[config.mk]
export PLATFORM = ihp-sg13g2
export DESIGN_NAME = combo_tracker
export DESIGN_NICKNAME = d
export VERILOG_FILES = /design/src/rtl/combo_tracker_pkg.sv /design/src/rtl/combo_bcd_conv.sv /design/src/rtl/combo_tracker.sv
export SDC_FILE = /design/constraint.sdc
export NUM_CORES = 1
export LEC_CHECK = 0
export ABC_AREA = 1
export BUFFER_PORTS_ARGS = -buffer_cell sg13g2_buf_1
export CAP_MARGIN = 20
export CORE_ASPECT_RATIO = 0.6
export CORE_MARGIN = 25
export CORE_UTILIZATION = 50
export CTS_CLUSTER_SIZE = 6
export DETAILED_ROUTE_END_ITERATION = 10
export PLACE_DENSITY = 0.79
export SETUP_SLACK_MARGIN = 0.2
export SLEW_MARGIN = 15
export SYNTH_ARGS = -nofsm -noshare
export SYNTH_HDL_FRONTEND = slang
export SYNTH_SLANG_ARGS = --single-unit
[constraint.sdc]
create_clock -name OriginalClk -period 10.03 [get_ports OriginalClk]
set_input_delay 2.006 -clock OriginalClk [delete_from_list [all_inputs] [get_ports OriginalClk]]
set_output_delay 2.006 -clock OriginalClk [all_outputs]
set_load 0.1 [all_outputs]
[src/rtl/combo_tracker_pkg.sv]
// Shared definitions for combo_tracker: judgement codes, field width and
// the BCD converter state encoding.
package combo_tracker_pkg;

    localparam int JW = 3;

    localparam logic [JW-1:0] JUDGE_NONE = 3'd0;
    localparam logic [JW-1:0] JUDGE_LOST = 3'd1;
    localparam logic [JW-1:0] JUDGE_FAR  = 3'd2;
    localparam logic [JW-1:0] JUDGE_PURE = 3'd3;

    typedef enum logic [1:0] {
        CONV_IDLE  = 2'd0,
        CONV_SHIFT = 2'd1,
        CONV_DONE  = 2'd2
    } conv_state_t;

endpackage

[src/rtl/combo_bcd_conv.sv]
// Double-dabble binary-to-BCD converter, one shift per cycle. Start loads Bin;
// Done is high during the cycle of the final (CW-th) shift.
module combo_bcd_conv #(
    parameter int CW     = 16,
    parameter int DIGITS = 5
) (
    input  logic                OriginalClk,
    input  logic                Reset,
    input  logic                Start,
    input  logic [CW-1:0]       Bin,
    output logic [4*DIGITS-1:0] Digits,
    output logic                Done
);

    localparam int RW = 4*DIGITS + CW;
    localparam int KW = $clog2(CW + 1);

    logic [RW-1:0] sr;
    logic [RW-1:0] sr_adj;
    logic [KW-1:0] left;

    // Adjust every BCD digit >= 5 before the shift so it carries correctly.
    always_comb begin
        sr_adj = sr;
        for (int d = 0; d < DIGITS; d++) begin
            if (sr[CW+4*d +: 4] >= 4'd5) begin
                sr_adj[CW+4*d +: 4] = sr[CW+4*d +: 4] + 4'd3;
            end
        end
    end

    always_ff @(posedge OriginalClk) begin
        if (Reset) begin
            sr   <= '0;
            left <= '0;
        end else if (Start) begin
            sr   <= {{(4*DIGITS){1'b0}}, Bin};
            left <= KW'(CW);
        end else if (left != '0) begin
            sr   <= {sr_adj[RW-2:0], 1'b0};
            left <= left - KW'(1);
        end
    end

    assign Digits = sr[RW-1 -: 4*DIGITS];
    assign Done   = (left == KW'(1));

endmodule

[src/rtl/combo_tracker.sv]
// Per-song combo / judgement tracker with an optional BCD view of Combo,
// built only when COMBO_BCD_EN is defined.
module combo_tracker
    import combo_tracker_pkg::*;
#(
    parameter int TRACKS = 6,
    parameter int CW     = 16,
    parameter int DIGITS = 5
) (
    input  logic                 OriginalClk,
    input  logic                 Reset,
    input  logic                 Clear,
    input  logic [JW*TRACKS-1:0] Msg,
    output logic [CW-1:0]        Combo,
    output logic [CW-1:0]        MaxCombo,
    output logic [CW-1:0]        PureCount,
    output logic [CW-1:0]        FarCount,
    output logic [CW-1:0]        LostCount,
    output logic [4*DIGITS-1:0]  ComboDigits,
    output logic                 DigitsValid
);

    localparam int NW = $clog2(TRACKS + 1);
    localparam int SW = CW + NW;
    localparam logic [CW-1:0] CMAX = '1;

    logic [NW-1:0] n_pure, n_far, n_lost, n_hit;
    logic [CW-1:0] combo_next, max_next;

    function automatic logic [CW-1:0] sat_add(input logic [CW-1:0] a, input logic [NW-1:0] b);
        logic [SW-1:0] s;
        s = SW'(a) + SW'(b);
        return (s > SW'(CMAX)) ? CMAX : s[CW-1:0];
    endfunction

    // Codes 4..7 fall into the default arm and count as lost.
    always_comb begin
        n_pure = '0;
        n_far  = '0;
        n_lost = '0;
        for (int i = 0; i < TRACKS; i++) begin
            case (Msg[JW*i +: JW])
                JUDGE_NONE: ;
                JUDGE_PURE: n_pure = n_pure + NW'(1);
                JUDGE_FAR:  n_far  = n_far + NW'(1);
                default:    n_lost = n_lost + NW'(1);
            endcase
        end
    end

    always_comb begin
        n_hit      = n_pure + n_far;
        combo_next = (n_lost != '0) ? '0 : sat_add(Combo, n_hit);
        max_next   = (combo_next > MaxCombo) ? combo_next : MaxCombo;
    end

    always_ff @(posedge OriginalClk) begin
        if (Reset || Clear) begin
            Combo     <= '0;
            MaxCombo  <= '0;
            PureCount <= '0;
            FarCount  <= '0;
            LostCount <= '0;
        end else begin
            Combo     <= combo_next;
            MaxCombo  <= max_next;
            PureCount <= sat_add(PureCount, n_pure);
            FarCount  <= sat_add(FarCount, n_far);
            LostCount <= sat_add(LostCount, n_lost);
        end
    end

`ifdef COMBO_BCD_EN
    conv_state_t          conv_state, conv_state_next;
    logic                 dirty;
    logic                 combo_change;
    logic                 conv_start;
    logic                 conv_done;
    logic [4*DIGITS-1:0]  conv_digits;

    assign combo_change = (combo_next != Combo);

    always_comb begin
        conv_state_next = conv_state;
        conv_start      = 1'b0;
        case (conv_state)
            CONV_IDLE: begin
                if (dirty) begin
                    conv_start      = 1'b1;
                    conv_state_next = CONV_SHIFT;
                end
            end
            CONV_SHIFT: if (conv_done) conv_state_next = CONV_DONE;
            CONV_DONE:  conv_state_next = CONV_IDLE;
            default:    conv_state_next = CONV_IDLE;
        endcase
    end

    // A change on the same edge as a snapshot or a DONE write keeps the
    // digits marked stale so IDLE starts another pass.
    always_ff @(posedge OriginalClk) begin
        if (Reset || Clear) begin
            conv_state  <= CONV_IDLE;
            dirty       <= 1'b0;
            ComboDigits <= '0;
            DigitsValid <= 1'b1;
        end else begin
            conv_state <= conv_state_next;
            dirty      <= combo_change | (dirty & ~conv_start);
            if (conv_start) begin
                DigitsValid <= 1'b0;
            end
            if (conv_state == CONV_DONE) begin
                ComboDigits <= conv_digits;
                DigitsValid <= ~dirty & ~combo_change;
            end
        end
    end

    combo_bcd_conv #(
        .CW     (CW),
        .DIGITS (DIGITS)
    ) u_conv (
        .OriginalClk (OriginalClk),
        .Reset       (Reset || Clear),
        .Start       (conv_start),
        .Bin         (Combo),
        .Digits      (conv_digits),
        .Done        (conv_done)
    );
`else
    assign ComboDigits = '0;
    assign DigitsValid = 1'b0;
`endif

endmodule

# --- After elaboration in Yosys (flattened, before gate mapping) ---
# Cells that the tools add are included.
word_totals:
  register_bits: 80
  latch_bits: 0
  ramBits: 0
  rom_bits: 0
  input_bits: 21
  word_cells: 79
  mem_count: 0
op_classes:
  add_sub_neg: 20
  mul: 0
  div_mod_pow: 0
  order_cmp: 5
  eq_ne: 12
  n_shift: 0
  muxes: 23
  n_bitwise: 0
  n_reduce_logical: 14
op_table:
  columns: ["cell", "n"]
  rows:
  - ["16-bit two-way mux", 5]
  - ["16-bit by 3-bit adder with 17-bit output", 4]
  - ["17-bit by 16-bit greater-than comparator with 1-bit output, second input constant", 4]
  - ["3-bit by 1-bit adder with 3-bit output, second input constant", 15]
  - ["3-bit two-way mux", 15]
  - ["3-bit by 2-bit equality test with 1-bit output, second input constant", 12]
  - ["3-bit zero test", 6]
  - ["3-bit OR reduction", 6]
  - ["16-bit greater-than comparator", 1]
  - ["3-bit adder", 1]
  - ["1-bit two-way mux", 3]
  - ["3-bit nonzero test", 1]
  - ["1-bit logical OR", 1]

# --- Depth between registers and ports, before layout ---
# Gate-level depths: netlist (run 1).
depth:
  depth_word: 18
  ltp_mapped: 42

# --- Worst setup path after synthesis (run 1) ---
# No wires, ideal clock.
synth_timing:
  kind: "input -> register"
  startpoint: "input Msg[8]"
  endpoint: "register MaxCombo[6]"
  arrival_time_ps: 5277
  t_required_ps: 9912
  setup_slack_ps: 4635
  cell_stages: 35
  path_buffers: 4
  cell_sequence: "inv_2 nand3_1 inv_2 nand3_1 nand3_1 nand3_1 a21oi_2 xnor2_1 nor2_1 nor3_1 nand2_2 xnor2_1 nor2b_2 nor2b_2 nor3_2 nand4_1 nor3_2 nand3_1 nor3_2 nand3_1 buf_4 buf_8 nand2_2 nand2_2 nand2_2 nand2_2 nor3_2 nand3_1 nor2_2 nand3_1 buf_4 nand2_2 buf_8 nand2_2 nor2b_2"
synth_via:
  elab_chain_len: 14
  elab_cells_between_ends: 32
  cone_classes: "add/sub (11); order compare (2); eq/ne (2); mux (14); reduce/logical (3)"
synth_lines:
  columns: ["item", "line", "text"]
  rows:
  - ["from (decl)", "combo_tracker.sv:13", "input logic [JW*TRACKS-1:0] Msg,"]
  - ["3-bit by 2-bit equality test with 1-bit output", "combo_tracker.sv:42", "case (Msg[JW*i +: JW])"]
  - ["3-bit two-way mux", "combo_tracker.sv:42", null]
  - ["3-bit by 1-bit adder with 3-bit output, on equally long branches", "combo_tracker.sv:44, combo_tracker.sv:45", null]
  - ["3-bit two-way mux", "combo_tracker.sv:42", null]
  - ["3-bit by 1-bit adder with 3-bit output, on equally long branches", "combo_tracker.sv:44, combo_tracker.sv:45", null]
  - ["3-bit two-way mux", "combo_tracker.sv:42", null]
  - ["3-bit by 1-bit adder with 3-bit output, on equally long branches", "combo_tracker.sv:44, combo_tracker.sv:45", null]
  - ["3-bit two-way mux", "combo_tracker.sv:42", null]
  - ["3-bit adder", "combo_tracker.sv:52", "n_hit = n_pure + n_far;"]
  - ["16-bit by 3-bit adder with 17-bit output", "combo_tracker.sv:32", "s = SW'(a) + SW'(b);"]
  - ["17-bit by 16-bit greater-than comparator with 1-bit output", "combo_tracker.sv:33", "return (s > SW'(CMAX)) ? CMAX : s[CW-1:0];"]
  - ["16-bit two-way mux", "combo_tracker.sv:33", null]
  - ["16-bit two-way mux *", "combo_tracker.sv:53", "combo_next = (n_lost != '0) ? '0 : sat_add(Combo, n_hit);"]
  - ["16-bit greater-than comparator", "combo_tracker.sv:54", "max_next = (combo_next > MaxCombo) ? combo_next : MaxCombo;"]
  - ["to (signal assigned)", "combo_tracker.sv:66", "MaxCombo <= max_next;"]
  - ["to (decl)", "combo_tracker.sv:15", "output logic [CW-1:0] MaxCombo,"]
# Every way passes the cells marked *; elsewhere a longest branch is shown, timed or not.
# A chain may end at the register's enable or synchronous reset.

# --- Final worst setup path (run 1) ---
layout_timing:
  startpoint: "input Msg[4]"
  endpoint: "register MaxCombo[15]"
layout_via:
  elab_chain_len: 16
  elab_cells_between_ends: 38
  cone_classes: "add/sub (14); order compare (2); eq/ne (2); mux (17); reduce/logical (3)"
layout_lines:
  columns: ["item", "line"]
  rows:
  - ["3-bit by 2-bit equality test with 1-bit output", "combo_tracker.sv:42"]
  - ["3-bit two-way mux", "combo_tracker.sv:42"]
  - ["3-bit by 1-bit adder with 3-bit output, on equally long branches", "combo_tracker.sv:44, combo_tracker.sv:45"]
  - ["3-bit two-way mux", "combo_tracker.sv:42"]
  - ["3-bit by 1-bit adder with 3-bit output, on equally long branches", "combo_tracker.sv:44, combo_tracker.sv:45"]
  - ["3-bit two-way mux", "combo_tracker.sv:42"]
  - ["3-bit by 1-bit adder with 3-bit output, on equally long branches", "combo_tracker.sv:44, combo_tracker.sv:45"]
  - ["3-bit two-way mux", "combo_tracker.sv:42"]
  - ["3-bit by 1-bit adder with 3-bit output, on equally long branches", "combo_tracker.sv:44, combo_tracker.sv:45"]
  - ["3-bit two-way mux", "combo_tracker.sv:42"]
  - ["3-bit adder", "combo_tracker.sv:52"]
  - ["16-bit by 3-bit adder with 17-bit output", "combo_tracker.sv:32"]
  - ["17-bit by 16-bit greater-than comparator with 1-bit output", "combo_tracker.sv:33"]
  - ["16-bit two-way mux", "combo_tracker.sv:33"]
  - ["16-bit two-way mux *", "combo_tracker.sv:53"]
  - ["16-bit greater-than comparator", "combo_tracker.sv:54"]
# Marked as above.

==> flow_summary.json, run 1 <==
{
  "setup_viol": 0,
  "slowest_stage": "nand3_1",
  "htreeDepth": 4,
  "drc": 0,
  "worstMarginPinSlew_ns": 0.456,
  "synth_area_um2": 9490,
  "syn_inst": 710,
  "period_needed_ns": 6.11,
  "final_antenna_net_count": 0,
  "seq_area_frac_synth_pct": 41.3,
  "yosysTopAreaCellShare_pct": 41.3,
  "ctsHoldBuffers": 0,
  "insertion_delay_ns": 0.29,
  "die_area_um2": 35700,
  "tapcell.inserted": 0,
  "ys_types": 32,
  "finalHoldViolCount": 0,
  "path_common_cell": "nand2_1",
  "synth_seq_cells": 80,
  "drv_slew": 0,
  "synth.yosys.warnings": 1,
  "worstSetupPathType": "input pin to register",
  "required_ns": 10.21,
  "cts_root_buf": "buf_8",
  "p_per_area_nw_per_um2": 129,
  "hp-class": "register to register",
  "die_h_um": 157,
  "max-clock-path-buffers": 2,
  "ys_dominant_reg_cell": "dfrbpq_1",
  "maxCapViolCount": 0,
  "wirelength_um": 18900,
  "first_pass_iters": 4,
  "antenna_found_initial": 0,
  "drive_gt1_share_pct": 8.89,
  "gp_congestion": 0.511,
  "fin_hold_ws_ns": 0.303,
  "utilization_pct": 63.7,
  "num_rows": 27,
  "crit_path_end_kind": "register",
  "cts_tree": "done",
  "drtIter0Drc": 206,
  "io_buffers": 100,
  "ios": 122,
  "cts_inserted_buffers": 17,
  "finalWorstSetupSlack_ns": 3.92,
  "tns_ns": 0,
  "clk_pin_slew_ns": 0.03,
  "fin_crit_sh_pct": 60.9,
  "die_x_um": 228,
  "failed_checks": "max-fanout violations",
  "ir_worst_vdd_v": 0.00498,
  "postCtsSetupBuffers": 0,
  "syn_to_final_growth_pct": 21.4,
  "drt-wirelength-per-cell_um": 20.8,
  "via_per_inst": 4.98,
  "num_vias": 4541,
  "grt-ovfl-total": 0,
  "place_ws_ns": 3.66,
  "dp_hpwl_um": 16000,
  "postSynthAreaPerCell_um2": 13.4,
  "gr-usage-all-layers_pct": 7.28,
  "status": "complete, but fails checks",
  "relSlewSlack_pct": 81.8,
  "worstPathMaxFanout": 8,
  "max_stage_delay_ns": 0.29,
  "cp.arrival_ns": 6.28,
  "synth_top_area_cell": "dfrbpq_1",
  "ys_top_cells_by_area": "dfrbpq_1 41%, nand2_1 8.3%, xnor2_1 8.0%, a21oi_1 6.0%, inv_1 5.2%",
  "cp-start-kind": "input pin",
  "grt_pass1_wl_um": 29900,
  "grt_pass1_vias": 4932,
  "clock_sinks": 80,
  "synth.most_common_cell": "nand2_1",
  "yosys-top-cells-count": "109 x nand2_1, 91 x inv_1, 80 x dfrbpq_1",
  "drv_fanout": 1,
  "cts.repair.resized": 0,
  "power_mw": 1.49,
  "max_freq_mhz": 164,
  "rsz0062_at_grt": "no",
  "final_nets": 934,
  "initial_core_util_pct": 52.5,
  "clock_skew_ns": 0.00423,
  "antenna_cells": 0,
  "coreArea_um2": 18100,
  "grt_max_degree": 17,
  "p_leak_nw": 466
}
==> power breakdown <==
part	switching, mW	total [mW]	internal, mW
Clock	0.100	0.339	0.238
Sequential	0.0158	0.496	0.480
Combinational	0.394	0.653	0.259
==> layout make-up <==
type	count	area (um2)
clock buffer	17	749
fill	956	6560
inverter	96	535
multi-input combinational	492	4680
sequential	80	3920
tie	101	733
timing repair buffer	125	907
==> cell families (layout without fill, tap and decap cells) <==
kind of cell    count (synthesis)  count (layout)  share of synthesized area [%]
compound gates                 92              92                           9.10
other cells                     2             101                          0.153
buf+inv                       136             238                           9.26
simple gates                  340             340                           31.0
xor+xnor                       60              60                           9.18
flops                          80              80                           41.3
==> through the flow <==
stage / instances / cell area (um2)
6_report: 911 / 11500
2_1_floorplan: 809 / 10200
4_1_cts: 911 / 11500
3_3_place_gp: 894 / 10800
3_5_place_dp: 894 / 10800
5_1_grt: 911 / 11500
==> registers in the layout, summed over array words and instances (netlist names) <==
signal,cells
Combo,16
FarCount,16
LostCount,16
MaxCombo,16
PureCount,16
==> layout by cell type, fill, tap and decap left out, drive strengths merged <==
cell type    n
buf        142
nand2      141
inv         96
dfrbpq      80
tiehi       80
nor2        70
a21oi       66
xnor2       52
nand3       49
nor2b       32
o21ai       22
tielo       21
nand2b      18
nor3        17
xor2         8
and2         7
nand4        3
a21o         3
nor4         2
a22oi        1
and3         1
==> routing by layer <==
layer / share of wire [%] / wire (um) / track usage [%]
Metal2: 52 / 9750 / 16.8
Metal3: 48 / 9020 / 12.8
Metal4: 0.72 / 137 / 0
Metal5: 0 / 0 / 0
==> critical path, delay by kind of cell <==
kind            cells  cell delay [ns]
simple gates       26             3.23
buf+inv             4             0.60
xor+xnor            2             0.32
compound gates      1             0.12
==> worst paths after layout <==
path,depth (start not counted),slack (ns),startpoint,to
setup / recovery,33,3.92,Msg[4],MaxCombo[15]$_SDFFE_PP0N_
setup reg to reg,22,6.64,Combo[0]$_SDFF_PP0_,MaxCombo[15]$_SDFFE_PP0N_
hold reg to reg,2,0.30,FarCount[15]$_SDFF_PP0_,FarCount[15]$_SDFF_PP0_
hold / removal,2,0.30,FarCount[15]$_SDFF_PP0_,FarCount[15]$_SDFF_PP0_
Note: power is estimated with default switching activity, not from simulation.
==> run 2: changes to the inputs <==
==> constraint.sdc (replaced) <==
create_clock -name OriginalClk -period 5.7 [get_ports OriginalClk]
set_input_delay 1.14 -clock OriginalClk [delete_from_list [all_inputs] [get_ports OriginalClk]]
set_output_delay 1.14 -clock OriginalClk [all_outputs]
set_load 0.1 [all_outputs]
==> flow_summary.json, run 2 (synthesis results as in run 1) <==
{
  "reg2reg_depth": 23,
  "p_per_area_nw_per_um2": 227,
  "die_h_um": 157,
  "drv_slew": 0,
  "p_int_mw": 1.72,
  "clkPwrFrac_pct": 22.8,
  "grt_pass1_wl_um": 30300,
  "clk_pin_slew_ns": 0.03,
  "rr_startpoint": "Combo[0]$_SDFF_PP0_",
  "clock_skew_ns": 0.00444,
  "max_freq_mhz": 201,
  "cts_tree": "done",
  "ir_worst_vdd_v": 0.00745,
  "gr-usage-all-layers_pct": 7.39,
  "ios": 122,
  "grt_max_degree": 17,
  "wirelength_um": 19400,
  "crit_path_end_kind": "register",
  "wl_metal3_um": 9230,
  "grt-ovfl-total": 0,
  "finalHoldViolCount": 0,
  "via_per_inst": 5.03,
  "final_antenna_net_count": 0,
  "failed_checks": "max-fanout violations",
  "drtIter0Drc": 162,
  "cts.repair.resized": 0,
  "final_nets": 937,
  "place_ws_ns": 0.425,
  "num_rows": 27,
  "num_vias": 4597,
  "max-clock-path-buffers": 2,
  "clock_sinks": 80,
  "period_needed_ns": 4.98,
  "drc": 0,
  "drt-wirelength-per-cell_um": 21.2,
  "worstPathMaxFanout": 8,
  "drv_fanout": 1,
  "fin_crit_sh_pct": 87.3,
  "whs_path_depth": 2,
  "syn_to_final_growth_pct": 21.6,
  "grt_busiest_layer": "Metal2",
  "cts_inserted_buffers": 17,
  "worstMarginPinSlew_ns": 0.454,
  "use_metal3_pct": 12.8,
  "fillers": 940,
  "maxCapViolCount": 0,
  "layout_common_cells": "128 x buf_1, 109 x nand2_1, 91 x inv_1, 80 x dfrbpq_1, 80 x tiehi",
  "max_stage_delay_ns": 0.22,
  "layout_commonest_cell": "buf_1",
  "tapcell.inserted": 0,
  "antenna_cells": 0,
  "cts_root_buf": "buf_8",
  "worstSetupPathType": "input pin to register",
  "slowest_stage": "nand3_1",
  "finalWorstSetupSlack_ns": 0.721,
  "insertion_delay_ns": 0.29,
  "drive_gt1_share_pct": 8.86,
  "cp.arrival_ns": 5.15,
  "crit_start": "Msg[4]",
  "io_buffers": 100,
  "coreArea_um2": 18100,
  "gp_congestion": 0.516,
  "required_ns": 5.88,
  "initial_core_util_pct": 52.5,
  "cp-start-kind": "input pin",
  "switching_share_pct": 34.2,
  "rrSetupSlack_ns": 2.54,
  "setup_viol": 0,
  "tns_ns": 0,
  "power_switching_mw": 0.894,
  "seq_power_share_pct": 33.4,
  "hp-class": "register to register",
  "p_leak_nw": 467,
  "r2r-end": "MaxCombo[14]$_SDFFE_PP0N_",
  "relSlewSlack_pct": 81.9,
  "wl_metal4_um": 217,
  "rsz0062_at_grt": "no",
  "first_pass_iters": 4,
  "die_area_um2": 35700,
  "crit_path_end": "MaxCombo[14]$_SDFFE_PP0N_",
  "dp_hpwl_um": 16200,
  "grt_pass1_vias": 4926,
  "die_x_um": 228,
  "status": "complete, but fails checks",
  "grt_util_metal2_pct": 17.2,
  "comb_power_share_pct": 43.9,
  "htreeDepth": 4,
  "use_metal4_pct": 0,
  "metal2_length_um": 9950,
  "antenna_found_initial": 0
}
## run 2: changes by cell type in the layout (fill, tap and decap cells not counted), sizes merged
| cell | before | now |
|---|---|---|
| buf | 142 | 145 |
## run 2: area by class of cell
| class | count | area, um2 | share of cell area, % |
|---|---|---|---|
| multi-input cells | 492 | 4680 | 40.5 |
| repair buffers | 128 | 929 | 8.05 |
| flip-flops and latches | 80 | 3920 | 34.0 |
| tie cells | 101 | 733 | 6.35 |
| inverters | 96 | 535 | 4.64 |
| clock buffers | 17 | 749 | 6.49 |
## run 2: per-layer routing
layer,vias up,share of wire [%]
Metal2,1984,51
Metal4,0,1.1
Metal5,-,0
Metal1,2565,-
Metal3,48,48
## run 2: worst max-delay path: cells and delay by family
kind,cells,cell delay (ns)
xor+xnor,2,0.31
buf+inv,5,0.71
compound gates,1,0.12
simple gates,26,2.86
## run 2: worst min path at each step
stage	from	end	slack, ns
2_1_floorplan	FarCount[15]$_SDFF_PP0_	FarCount[15]$_SDFF_PP0_	0.56
3_3_place_gp	FarCount[15]$_SDFF_PP0_	FarCount[15]$_SDFF_PP0_	0.30
3_5_place_dp	FarCount[15]$_SDFF_PP0_	FarCount[15]$_SDFF_PP0_	0.30
4_1_cts	FarCount[15]$_SDFF_PP0_	FarCount[15]$_SDFF_PP0_	0.31
5_1_grt	FarCount[15]$_SDFF_PP0_	FarCount[15]$_SDFF_PP0_	0.35
6_report	FarCount[15]$_SDFF_PP0_	FarCount[15]$_SDFF_PP0_	0.31
## run 2: metrics by stage
step	power (mW)	hold slack, ns	std cells	util (%)	cell area [um2]
after floorplan	1.88	0.563	809	-	10200
after global placement	2.01	0.297	896	59.7	10800
after detailed placement	2.02	0.302	896	59.7	10800
after CTS	2.62	0.310	913	63.8	11500
after global routing	2.77	0.347	914	63.8	11500
final	2.61	0.306	914	63.8	11500
## run 2: power by group through the flow
stage / clock, mW / sequential (mW) / combinational, mW
2_1_floorplan: 0 / 1.05 / 0.827
3_3_place_gp: 0 / 0.879 / 1.13
3_5_place_dp: 0 / 0.880 / 1.14
4_1_cts: 0.606 / 0.873 / 1.14
5_1_grt: 0.628 / 0.878 / 1.26
6_report: 0.595 / 0.873 / 1.15
## run 2: timing repair
| action | in CTS | in global routing |
|---|---|---|
| setup buffers | 0 | 1 |
| hold buffers | 0 | 0 |
| endpoints found under the setup margin | 0 | 7 |
| endpoints found under the hold margin | 0 | 0 |
